[src/rtl/prog_tie_bank.sv]
// Serially loaded bank of programmable tie-off constants with shadow/commit transfer.
// Optional macro TIE_FAULT_INJ_EN adds a combinational stuck-at override on tie_o.
module prog_tie_bank #(
  parameter int                WIDTH     = 8,
  parameter logic [WIDTH-1:0]  RESET_VAL = '0,
  localparam int               CNT_W     = $clog2(WIDTH + 1)
) (
  input  logic             clk,
  input  logic             rst_n,
  input  logic             cfg_valid,
  input  logic             cfg_data,
  output logic             cfg_ready,
  input  logic             cfg_commit,
  output logic             cfg_so,
  output logic             busy,
  output logic             done,
`ifdef TIE_FAULT_INJ_EN
  input  logic             flt_en,
  input  logic [CNT_W-1:0] flt_idx,
  input  logic             flt_val,
`endif
  output logic [WIDTH-1:0] tie_o
);

  typedef enum logic [1:0] {
    S_IDLE  = 2'd0,
    S_SHIFT = 2'd1,
    S_FULL  = 2'd2,
    S_APPLY = 2'd3
  } state_t;

  state_t             r_state;
  state_t             w_state_nxt;
  logic [CNT_W-1:0]   r_cnt;
  logic [CNT_W-1:0]   w_cnt_inc;
  logic [WIDTH-1:0]   r_shadow;
  logic [WIDTH-1:0]   w_shadow_shift;
  logic [WIDTH-1:0]   r_tie;
  logic [WIDTH-1:0]   w_tie;
  logic               r_so;
  logic               r_done;
  logic               r_busy;
  logic               r_ready;
  logic               w_accept;

  assign w_accept  = cfg_valid & r_ready;
  assign w_cnt_inc = r_cnt + 1'b1;

  // New bits enter at the top so channel 0 (sent first) ends up in bit 0.
  generate
    if (WIDTH == 1) begin : g_shift_one
      assign w_shadow_shift = cfg_data;
    end else begin : g_shift_many
      assign w_shadow_shift = {cfg_data, r_shadow[WIDTH-1:1]};
    end
  endgenerate

  always_comb begin
    w_state_nxt = r_state;
    case (r_state)
      S_IDLE, S_SHIFT: begin
        if (w_accept) begin
          w_state_nxt = (w_cnt_inc == CNT_W'(WIDTH)) ? S_FULL : S_SHIFT;
        end
      end
      S_FULL: begin
        if (cfg_commit) w_state_nxt = S_APPLY;
      end
      S_APPLY: w_state_nxt = S_IDLE;
      default: w_state_nxt = S_IDLE;
    endcase
  end

  always_ff @(posedge clk or negedge rst_n) begin
    if (!rst_n) begin
      r_state  <= S_IDLE;
      r_cnt    <= '0;
      r_shadow <= '0;
      r_so     <= 1'b0;
      r_tie    <= RESET_VAL;
      r_done   <= 1'b0;
      r_busy   <= 1'b0;
      r_ready  <= 1'b1;
    end else begin
      r_state <= w_state_nxt;
      // Flag outputs are decoded from the next state so they are flops, not state decode.
      r_ready <= (w_state_nxt == S_IDLE) || (w_state_nxt == S_SHIFT);
      r_busy  <= (w_state_nxt != S_IDLE);
      r_done  <= (r_state == S_APPLY);
      if (w_accept) begin
        r_shadow <= w_shadow_shift;
        r_so     <= r_shadow[0];
        r_cnt    <= w_cnt_inc;
      end
      if (r_state == S_APPLY) begin
        r_tie <= r_shadow;
        r_cnt <= '0;
      end
    end
  end

  always_comb begin
    w_tie = r_tie;
`ifdef TIE_FAULT_INJ_EN
    for (int i = 0; i < WIDTH; i++) begin
      if (flt_en && (flt_idx == CNT_W'(i))) w_tie[i] = flt_val;
    end
`endif
  end

  assign cfg_ready = r_ready;
  assign cfg_so    = r_so;
  assign busy      = r_busy;
  assign done      = r_done;
  assign tie_o     = w_tie;

endmodule
[config.mk]
export PLATFORM = asap7
export DESIGN_NAME = prog_tie_bank
export DESIGN_NICKNAME = d
export VERILOG_FILES = /design/src/rtl/prog_tie_bank.sv
export SDC_FILE = /design/constraint.sdc
export NUM_CORES = 1
export LEC_CHECK = 0
export BUFFER_PORTS_ARGS = -buffer_cell BUFx3_ASAP7_75t_R
export CORE_ASPECT_RATIO = 1.5
export CORE_MARGIN = 0.5
export CORE_UTILIZATION = 50
export CORNER = BC
export CTS_CLUSTER_SIZE = 8
export DETAILED_ROUTE_END_ITERATION = 8
export GPL_TIMING_DRIVEN = 0
export HOLD_SLACK_MARGIN = 6.0
export PLACE_DENSITY = 0.71
export REMOVE_ABC_BUFFERS = 1
export SLEW_MARGIN = 10
export SYNTH_ARGS = -nofsm -noshare
export SYNTH_HDL_FRONTEND = slang
export SYNTH_SLANG_ARGS = --single-unit
[constraint.sdc]
# times in ps, capacitances in fF
create_clock -name clk -period 250 [get_ports clk]
set_clock_uncertainty 10 [all_clocks]
set_input_delay 75 -clock clk [delete_from_list [all_inputs] [get_ports clk]]
set_output_delay 75 -clock clk [all_outputs]
set_load 10 [all_outputs]
# After elaboration in Yosys (flattened, before gate mapping)
# Index checks and enable logic that the tools add are counted.
# Widths: inputs -> output; s select.
totals:
  elab_cells: 27
  regBits: 26
  output_inout_bits: 12
  in_bits: 5
op_classes:
  mux: 6
  add_sub_neg: 1
  n_bitwise: 1
  eq_ne: 5
  reduce_logical: 6
op_table:
  columns: ["operator", "count"]
  rows:
  - ["$mux 4", 2]
  - ["$mux 2", 3]
  - ["$pmux 2 s3", 1]
  - ["$add 4x1->4 const B", 1]
  - ["$eq 2x1->1 const B", 2]
  - ["$eq 2x2->1 const B", 2]
  - ["$eq 4x4->1 const B", 1]
  - ["$logic_not 2->1", 2]
  - ["$reduce_bool 2->1", 2]
  - ["$reduce_or 2->1", 1]
  - ["$and 1x1->1", 1]
  - ["$logic_or 1x1->1", 1]

# Longest topological paths before layout
# Gate-level depths: netlist of the first run.
depth:
  word_depth: 7
  mapped_depth: 5

# Worst setup path after synthesis of the first run
# No wires, ideal clock.
synth_timing:
  kind: "register to output"
  startpoint: "reg r_ready, in the netlist cfg_ready"
  endpoint: "out cfg_ready"
  setup_slack_ps: 69.3
  t_arrival_ps: 95.7
  path_buffers: 1
  path_stages_with_launch: 3
  path_cell_list: "DFFASRHQNx1 -> INVx2 -> BUFx3"
synth_lines:
  columns: ["item", "line_no", "source"]
  rows:
  - ["start: declaration", "43", "logic r_ready;"]
  - ["start signal: assignment", "87", "r_ready <= (w_state_nxt == S_IDLE) || (w_state_nxt == S_SHIFT);"]
  - ["end: declaration", "12", "output logic cfg_ready,"]
# No word-level cell between the ends.

# Final worst setup path of the first run
layout_timing:
  startpoint: "reg r_ready, in the netlist cfg_ready"
  endpoint: "out cfg_ready"
# No word-level cell between the ends.

==> metrics, run 1 <==
worst hold margin=25.8 ps; count of cell types in the netlist=27; # Post-CTS Setup Buffers=0; main flop type after synthesis=DFFASRHQNx1_ASAP7_75t_R; slowest cell on the critical path=DFFASRHQNx1_ASAP7_75t_R; Iteration-0 DRC Markers=7; final hold violations=0; part of the total power dissipated in sequential elements=0.438; worst setup path class=flip-flop to output pin; fin area=roughly 21 µm²; number of maximum-capacitance violations=0; portion of total power attributed to the clock network=0.093; flip-flop and latch area=about 10 µm²; top cells by area, synth=DFFASRHQNx1_ASAP7_75t_R 56%, AOI21x1_ASAP7_75t_R 6.7%, AND3x1_ASAP7_75t_R 5.5%, OA21x2_ASAP7_75t_R 5.2%, NAND2x1_ASAP7_75t_R 4.5%; Internal=between 300 and 400 µW; outcome=finished, final reports clean; CORE AREA=between 30 and 40 µm²; HP Class=input pin to asynchronous set/reset pin; IO Count=17; DRT antenna net count=0; Synth async-reset ratio=1.00; multi-input combinational cell area=slightly above 6 µm²; Area after DPL=21.0 µm²; fin crit share=0.963; yosys warns=1; Min Clock Period, post-route=241 ps; Resized Gates After CTS=0; area share of the leading cell type in the synthesized netlist=0.562; area delta synth->final=21.3%; die area=roughly 48 µm²; combinational share of power=0.469; pin count of the biggest net entering global routing=27; Slew HR=0.773; Crit path largest cell delay=approximately 59 ps; number of design rule violations left after detail routing=0; Max Fclk=around 4200 MHz; maximum count of clock buffers along a single path=2; clock-pin slew of the registers on the worst-case setup and hold paths=about 33 ps; M4 track demand over resource in global routing=0.0150; Antenna Diode Count=0; buffers added on ports=16; Clock Sinks=26; CP Cell Sequence=INVx2 > BUFx3; GRT overflow=0; Final Slew Violations=0; summed instance area of the synthesized netlist=between 15 and 20 µm²; Row Count=26; Seq/Total Area, Yosys=0.562; largest area contributor in the synthesized netlist=DFFASRHQNx1_ASAP7_75t_R; Die Height=~8.3 µm; global-route track usage on M2=0.134; actual slew at the worst max-slew pin=72.7 ps; signal arrival time at the worst endpoint=around 160 ps; sum of buffers and inverters on the critical path=2; pwr/cell area=roughly 33000 nW/µm²; maximum fanout along the worst path=15; Root Driver=BUFx2_ASAP7_75t_R; M3 Usage GRT=0.164; post-synthesis instance total=between 100 and 150; number of global-route vias before repair=~1100; count of TritonRoute iterations in the first routing pass=3; wire length of the first global-routing pass=about 430 µm; nets@finish=~160; effective utilization at floorplan=0.526; gp weighted congestion=0.518; unrepaired setup endpoints after global routing=false; leading cell types in the layout, fill and taps excluded=26 x DFFASRHQNx1_ASAP7_75t_R, 26 x TIEHIx1_ASAP7_75t_R, 17 x INVx1_ASAP7_75t_R, 16 x BUFx3_ASAP7_75t_R, 11 x AND3x1_ASAP7_75t_R; number of H-tree levels=1; Post-Route WL=255 µm; clock buffers created by TritonCTS=3; setup-violating endpoint count in the final report=0; DIE WIDTH=around 5.8 µm; mean area per synthesized cell=between 0.15 and 0.2 µm²; placed wire-length estimate after detailed placement=roughly 190 µm; crit start category=flip-flop; CTS tree=built; switching power=between 300 and 400 µW; clock insertion delay at the later pin of the skew report=approximately 37 ps; cell class contributing the biggest share of worst-path delay=flip-flops; leakage=0.00985 µW; largest vdd supply drop=approximately 9000 µV; setup total negative slack=0 ps; post-detailed-route via-to-cell ratio=between 5 and 6; CP Data Required Time=~170 ps; CTS Hold Bufs=0; GRT Overall Usage=0.0722; Fillers=around 200; wire per inst=roughly 1.3 µm; proportion of layout cells with a drive suffix above 1=0.248; number of vias in the routed layout=around 1000; most heavily used metal layer in global routing=M3; element type at the critical path end=output pin; post-synthesis register bit count=26; share of total power consumed by net switching=0.439
-- metal layers --
| metal | vias to the layer above | wire (µm) |
|---|---|---|
| M1 | 407 | - |
| M2 | 575 | 80 |
| M3 | 32 | 150 |
| M4 | 15 | 13 |
| M5 | 0 | 11 |
| M6 | 0 | 0 |
| M7 | - | 0 |
-- cell families after synthesis --
logic type             Yosys count  synth area share
AO/OA/AOI/OAI                   27             0.182
buffers and inverters           23            0.0865
flip-flops                      26             0.562
other                            1           0.00249
AND/OR/NAND/NOR                 31             0.167
-- final cells by class --
| class | instances | share of cell area |
|---|---|---|
| Inverter | 19 | 0.0446 |
| Timing Repair Buffer | 16 | 0.0658 |
| Sequential cell | 26 | 0.463 |
| Tap cell | 52 | 0.0713 |
| Tie cell | 26 | 0.0535 |
| Multi-Input combinational cell | 58 | 0.288 |
| Clock buffer | 3 | 0.0103 |
| Clock inverter | 1 | 0.00343 |
-- synthesized netlist by cell type (2+ instances only) --
cell	number
DFFASRHQNx1_ASAP7_75t_R	26
NOR2x1_ASAP7_75t_R	3
AND3x1_ASAP7_75t_R	11
OA21x2_ASAP7_75t_R	9
OR3x1_ASAP7_75t_R	2
AOI21x1_ASAP7_75t_R	10
INVx1_ASAP7_75t_R	17
AO21x1_ASAP7_75t_R	3
NAND2x1_ASAP7_75t_R	9
-- path summary, 6_finish.rpt --
path                                     start                       to  slack [ps]  cells past startpoint
max reg2reg                cfg_ready$_DFF_PN1_  r_shadow[7]$_DFFE_PN0P_          73                      3
min                                      rst_n     tie_o[3]$_DFFE_PN0P_          26                      1
max                        cfg_ready$_DFF_PN1_                cfg_ready           9                      2
min in group clk            cfg_so$_DFFE_PN0P_       cfg_so$_DFFE_PN0P_          32                      1
max in group asynchronous                rst_n      cfg_ready$_DFF_PN1_         168                      1
min reg2reg                 cfg_so$_DFFE_PN0P_       cfg_so$_DFFE_PN0P_          32                      1
-- sequential cells by signal (all words and copies together), names as in the netlist --
name / flops
r_state: 2
tie_o: 8
done: 1
busy: 1
cfg_so: 1
r_cnt: 4
r_shadow: 8
cfg_ready: 1
-- through the flow --
stage,setup slack (ps),power [µW],utilization,instances
3_5_place_dp,54.9,650,0.629,197
2_1_floorplan,74.3,576,-,129
3_3_place_gp,55.8,643,0.629,197
6_report,9.36,710,0.638,201
4_1_cts,8.75,715,0.638,201
5_1_grt,4.05,730,0.638,201
-- power groups by stage --
| stage | Clock, µW | Sequential [µW] | Combinational [µW] |
|---|---|---|---|
| floorplan | 0 | 309 | 267 |
| global placement | 0 | 314 | 329 |
| detailed placement | 0 | 317 | 333 |
| CTS | 68.4 | 312 | 335 |
| global route | 71.4 | 316 | 343 |
| finish | 66.2 | 311 | 333 |
-- worst register-to-register path, stage by stage (launching register included) --
cell                     delay (ps)
DFFASRHQNx1_ASAP7_75t_R          58
INVx2_ASAP7_75t_R                26
NAND2x1_ASAP7_75t_R              46
AO21x1_ASAP7_75t_R               24
Power figures use the tool's default switching activity.
==> inputs of run 2 (changes only) <==
==> constraint.sdc (replaced) <==
# times in ps, capacitances in fF
create_clock -name clk -period 250 [get_ports clk]
set_clock_uncertainty 10 [all_clocks]
set_input_delay 0 -clock clk [delete_from_list [all_inputs] [get_ports clk]]
set_output_delay 0 -clock clk [all_outputs]
set_load 10 [all_outputs]
==> metrics, run 2 (synthesis results as in run 1) <==
count of TritonRoute iterations in the first routing pass=2 (-1); number of global-route vias before repair=1153 (+6.7%); die area=48.2 µm² (unchanged); worst hold margin=11.5 ps (-14.3 ps); nets@finish=172 (+11%); number of maximum-capacitance violations=0 (unchanged); element type at the critical path end=flip-flop; Min Clock Period, post-route=189 ps (-51.2 ps); HP Class=input pin to flip-flop; proportion of layout cells with a drive suffix above 1=0.325 (+0.0770); CP Data Required Time=266 ps (+101 ps); Root Driver=BUFx2_ASAP7_75t_R; largest vdd supply drop=8220 µV (-8.6%); leading cell types in the layout, fill and taps excluded=26 x DFFASRHQNx1_ASAP7_75t_R, 26 x TIEHIx1_ASAP7_75t_R, 20 x BUFx2_ASAP7_75t_R, 17 x INVx1_ASAP7_75t_R, 16 x BUFx3_ASAP7_75t_R; clock insertion delay at the later pin of the skew report=37 ps (about the same); # Post-CTS Setup Buffers=0 (unchanged); DRT antenna net count=0 (unchanged); share of the core filled with cells=0.675 (+0.0372); effective utilization at floorplan=0.526 (unchanged); Row Count=26 (unchanged); fin area=22.5 µm² (+5.8%); Antenna Diode Count=0 (unchanged); beginning of the worst register-to-register path=cfg_ready$_DFF_PN1_; Resized Gates After CTS=0 (unchanged); DIE WIDTH=5.84 µm (unchanged); pin count of the biggest net entering global routing=27 (unchanged); maximum fanout along the worst path=15 (unchanged); worst setup path class=flip-flop to flip-flop; Clock Sinks=26 (unchanged); clock buffers created by TritonCTS=3 (unchanged); wire per inst=1.24 µm (-2.4%); IO Count=17 (unchanged); Area after DPL=21.0 µm² (unchanged); CTS tree=built; CORE AREA=33.4 µm² (unchanged); placed wire-length estimate after detailed placement=190 µm (unchanged); number of placed instances with taps included=197 (unchanged); unrepaired setup endpoints after global routing=false; critical hold path startpoint=cfg_valid; final hold violations=0 (unchanged); gp weighted congestion=0.518 (unchanged); Die Height=8.25 µm (unchanged); Iteration-0 DRC Markers=10 (+3); Post-Route WL=270 µm (+5.9%); leakage=0.0107 µW (+8.4%); setup total negative slack=0 ps (unchanged); Fillers=189 (-4.1%); outcome=finished, final reports clean; fin crit share=0.758 (-0.205); number of design rule violations left after detail routing=0 (unchanged); number of H-tree levels=1 (unchanged); clock-pin slew of the registers on the worst-case setup and hold paths=32 ps (about the same); pwr/cell area=32200 nW/µm² (-3.5%); buffers added on ports=16 (unchanged); GRT Overall Usage=0.0761 (+0.00389); crit start category=flip-flop; actual slew at the worst max-slew pin=82.7 ps (+9.98 ps); area delta synth->final=28.3%; CTS Hold Bufs=17 (+17); wire length of the first global-routing pass=456 µm (+6.3%); setup-violating endpoint count in the final report=0 (unchanged); Max Fclk=5280 MHz (+27%); Critical Path Source=cfg_ready$_DFF_PN1_; Slew HR=0.742 (-0.0312); Final Slew Violations=0 (unchanged); signal arrival time at the worst endpoint=206 ps (+50 ps); GRT overflow=0 (unchanged); post-layout instance count excluding filler cells=218 (+8.5%); maximum count of clock buffers along a single path=2 (unchanged); post-detailed-route via-to-cell ratio=5.17 (+1.1%); number of vias in the routed layout=1128 (+9.6%)
run 2: through the flow:
step | power (µW) | setup slack, ps
CTS | 728 | 62.7
floorplan | 576 | 74.3
finish | 725 | 60.5
global route | 745 | 56.6
global placement | 643 | 80.4
detailed placement | 650 | 79.5
run 2: area by class of cell:
cell class,count,area (µm²),share of cell area
well taps,52,1.52,0.0674
tie cells,26,1.14,0.0505
inverters,19,0.948,0.0421
clock buffers,3,0.219,0.00972
multi-input cells,58,6.12,0.272
flip-flops and latches,26,9.86,0.438
repair buffers,33,2.64,0.117
clock inverters,1,0.0729,0.00324
run 2: per-layer routing:
layer	vias to the layer above	track usage	wire [µm]	share of wire
M2	626	0.143	87	0.32
M1	441	-	-	-
M7	-	0	0	0
M5	0	0.0336	9	0.033
M6	0	0	0	0
M3	44	0.176	158	0.59
M4	17	0.0141	14	0.052
run 2: where the power goes:
group          switching (µW)  internal, µW
Combinational             208           139
Clock                    47.7          18.9
Sequential               60.5           251
run 2: final timing paths:
kind                            slack, ps                 endpoint  cells past startpoint
worst max-delay path                   61  r_shadow[7]$_DFFE_PN0P_                      4
worst min-delay path                   12     r_state[1]$_DFF_PN0_                      5
worst max register to register         61  r_shadow[7]$_DFFE_PN0P_                      4
worst min register to register         34  r_shadow[4]$_DFFE_PN0P_                      1
max in group asynchronous             171      cfg_ready$_DFF_PN1_                      6
min in group asynchronous              16     tie_o[0]$_DFFE_PN0P_                      6
run 2: critical path: stages (launching register included):
cell and delay [ps]:
DFFASRHQNx1_ASAP7_75t_R 58, INVx2_ASAP7_75t_R 26, NAND2x1_ASAP7_75t_R 45, AO21x1_ASAP7_75t_R 22, BUFx2_ASAP7_75t_R 13
==> inputs of run 3 (changes only) <==
==> constraint.sdc (replaced) <==
# times in ps, capacitances in fF
create_clock -name clk -period 185 [get_ports clk]
set_clock_uncertainty 10 [all_clocks]
set_input_delay 0 -clock clk [delete_from_list [all_inputs] [get_ports clk]]
set_output_delay 0 -clock clk [all_outputs]
set_load 10 [all_outputs]
==> metrics, run 3 (synthesis results as in run 1) <==
Slew HR=0.745 (+0.00308); share of the core filled with cells=0.675 (unchanged); wire length of the first global-routing pass=451 µm (-1.1%); post-layout instance count excluding filler cells=218 (unchanged); clock buffers created by TritonCTS=3 (unchanged); gp weighted congestion=0.518 (unchanged); IO Count=17 (unchanged); count of TritonRoute iterations in the first routing pass=2 (unchanged); proportion of layout cells with a drive suffix above 1=0.325 (unchanged); pin count of the biggest net entering global routing=27 (unchanged); CP Cell Sequence=INVx2 > NAND2x1 > AO21x1; Post-Route WL=269 µm (-0.37%); setup total negative slack=0 ps (unchanged); number of placed instances with taps included=197 (unchanged); Crit path largest cell delay=58 ps (about the same); outcome=finished, final reports clean; signal arrival time at the worst endpoint=192 ps (-13 ps); wire per inst=1.23 µm (-0.37%); pwr/cell area=43500 nW/µm² (+35%); smallest setup slack after layout=7.74 ps (-52.8 ps); DIE WIDTH=5.84 µm (unchanged); fin crit share=0.958 (+0.200); final hold violations=0 (unchanged); Resized Gates After CTS=0 (unchanged); setup-violating endpoint count in the final report=0 (unchanged); actual slew at the worst max-slew pin=81.7 ps (-0.986 ps); crit start category=flip-flop; largest vdd supply drop=11100 µV (+35%); die area=48.2 µm² (unchanged); Final Slew Violations=0 (unchanged); HP Class=input pin to flip-flop; area delta synth->final=28.3% (unchanged); maximum fanout along the worst path=15 (unchanged); unrepaired setup endpoints after global routing=false; placed wire-length estimate after detailed placement=190 µm (unchanged); slowest cell on the critical path=DFFASRHQNx1_ASAP7_75t_R; Max Fclk=5640 MHz (+6.9%); Clock Sinks=26 (unchanged); worst-case setup slack after placement=14.5 ps (-65.0 ps); maximum count of clock buffers along a single path=2 (unchanged); worst setup path class=flip-flop to flip-flop; post-detailed-route via-to-cell ratio=5.11 (-1.3%); clock insertion delay at the later pin of the skew report=38 ps (about the same); element type at the critical path end=flip-flop; Root Driver=BUFx2_ASAP7_75t_R; Row Count=26 (unchanged); effective utilization at floorplan=0.526 (unchanged); Min Clock Period, post-route=177 ps (-12.2 ps); Iteration-0 DRC Markers=5 (-5); CTS tree=built; DRT antenna net count=0 (unchanged); number of vias in the routed layout=1113 (-1.3%); number of design rule violations left after detail routing=0 (unchanged); Antenna Diode Count=0 (unchanged); nets@finish=172 (unchanged); leading cell types in the layout, fill and taps excluded=26 x DFFASRHQNx1_ASAP7_75t_R, 26 x TIEHIx1_ASAP7_75t_R, 20 x BUFx2_ASAP7_75t_R, 17 x INVx1_ASAP7_75t_R, 16 x BUFx3_ASAP7_75t_R; number of maximum-capacitance violations=0 (unchanged); buffers added on ports=16 (unchanged); CP Data Required Time=200 ps (-66 ps); number of global-route vias before repair=1133 (-1.7%); clock-pin slew of the registers on the worst-case setup and hold paths=33 ps (about the same); GRT Overall Usage=0.0757 (-0.000467); number of H-tree levels=1 (unchanged); Die Height=8.25 µm (unchanged); GRT overflow=0 (unchanged); CORE AREA=33.4 µm² (unchanged); leakage=0.0107 µW (about the same)
==> run 3: worst paths after layout <==
kind,cells past startpoint,endpoint,startpoint,slack [ps]
min in group asynchronous,6,tie_o[3]$_DFFE_PN0P_,rst_n,15
hold / removal,5,r_state[1]$_DFF_PN0_,cfg_valid,11
hold reg to reg,1,r_shadow[6]$_DFFE_PN0P_,r_shadow[6]$_DFFE_PN0P_,34
setup / recovery,3,r_shadow[7]$_DFFE_PN0P_,cfg_ready$_DFF_PN1_,8
setup reg to reg,3,r_shadow[7]$_DFFE_PN0P_,cfg_ready$_DFF_PN1_,8
max in group asynchronous,6,cfg_ready$_DFF_PN1_,rst_n,107
==> run 3: critical path, delay by kind of cell (launching register included) <==
family          cells  cell delay (ps)
flops               1               58
simple gates        1               45
compound gates      1               22
buf+inv             1               26
==> run 3: metrics by stage <==
step / instance area [µm²] / total power (µW) / hold slack, ps
2_1_floorplan: 18.1 / 778 / -35.8
3_3_place_gp: 21.0 / 869 / -3.21
3_5_place_dp: 21.0 / 879 / -2.94
4_1_cts: 22.5 / 983 / 10.2
5_1_grt: 22.5 / 1000 / 11.1
6_report: 22.5 / 978 / 11.0
==> run 3: layout make-up <==
cell class,count,area (µm²)
Tie cell,26,1.14
Clock inverter,1,0.0729
Timing Repair Buffer,33,2.64
Sequential cell,26,9.86
Fill cell,191,10.8
Multi-Input combinational cell,58,6.12
Inverter,19,0.948
Clock buffer,3,0.219
Tap cell,52,1.52
==> run 3: metal layers <==
metal  up-vias  part of all wire  global-route usage  wire length [µm]
M7           -                 0                   0                 0
M4          17             0.052              0.0141                14
M5           0             0.037              0.0327                10
M1         441                 -                   -                 -
M3          36              0.59               0.175               160
M6           0                 0                   0                 0
M2         619              0.32               0.142                85
==> run 3: power by group <==
group / leakage, µW / total (µW) / internal, µW / switching (µW)
Combinational: 0.00735 / 468 / 187 / 280
Clock: 0.000179 / 90.1 / 25.5 / 64.7
Sequential: 0.00315 / 420 / 339 / 81.7
Total: 0.0107 / 978 / 552 / 427
==> run 3: repair_timing <==
action	CTS	global route
hold endpoints to repair	43	0
setup buffers	0	0
setup endpoints to repair	0	0
hold buffers	17	0
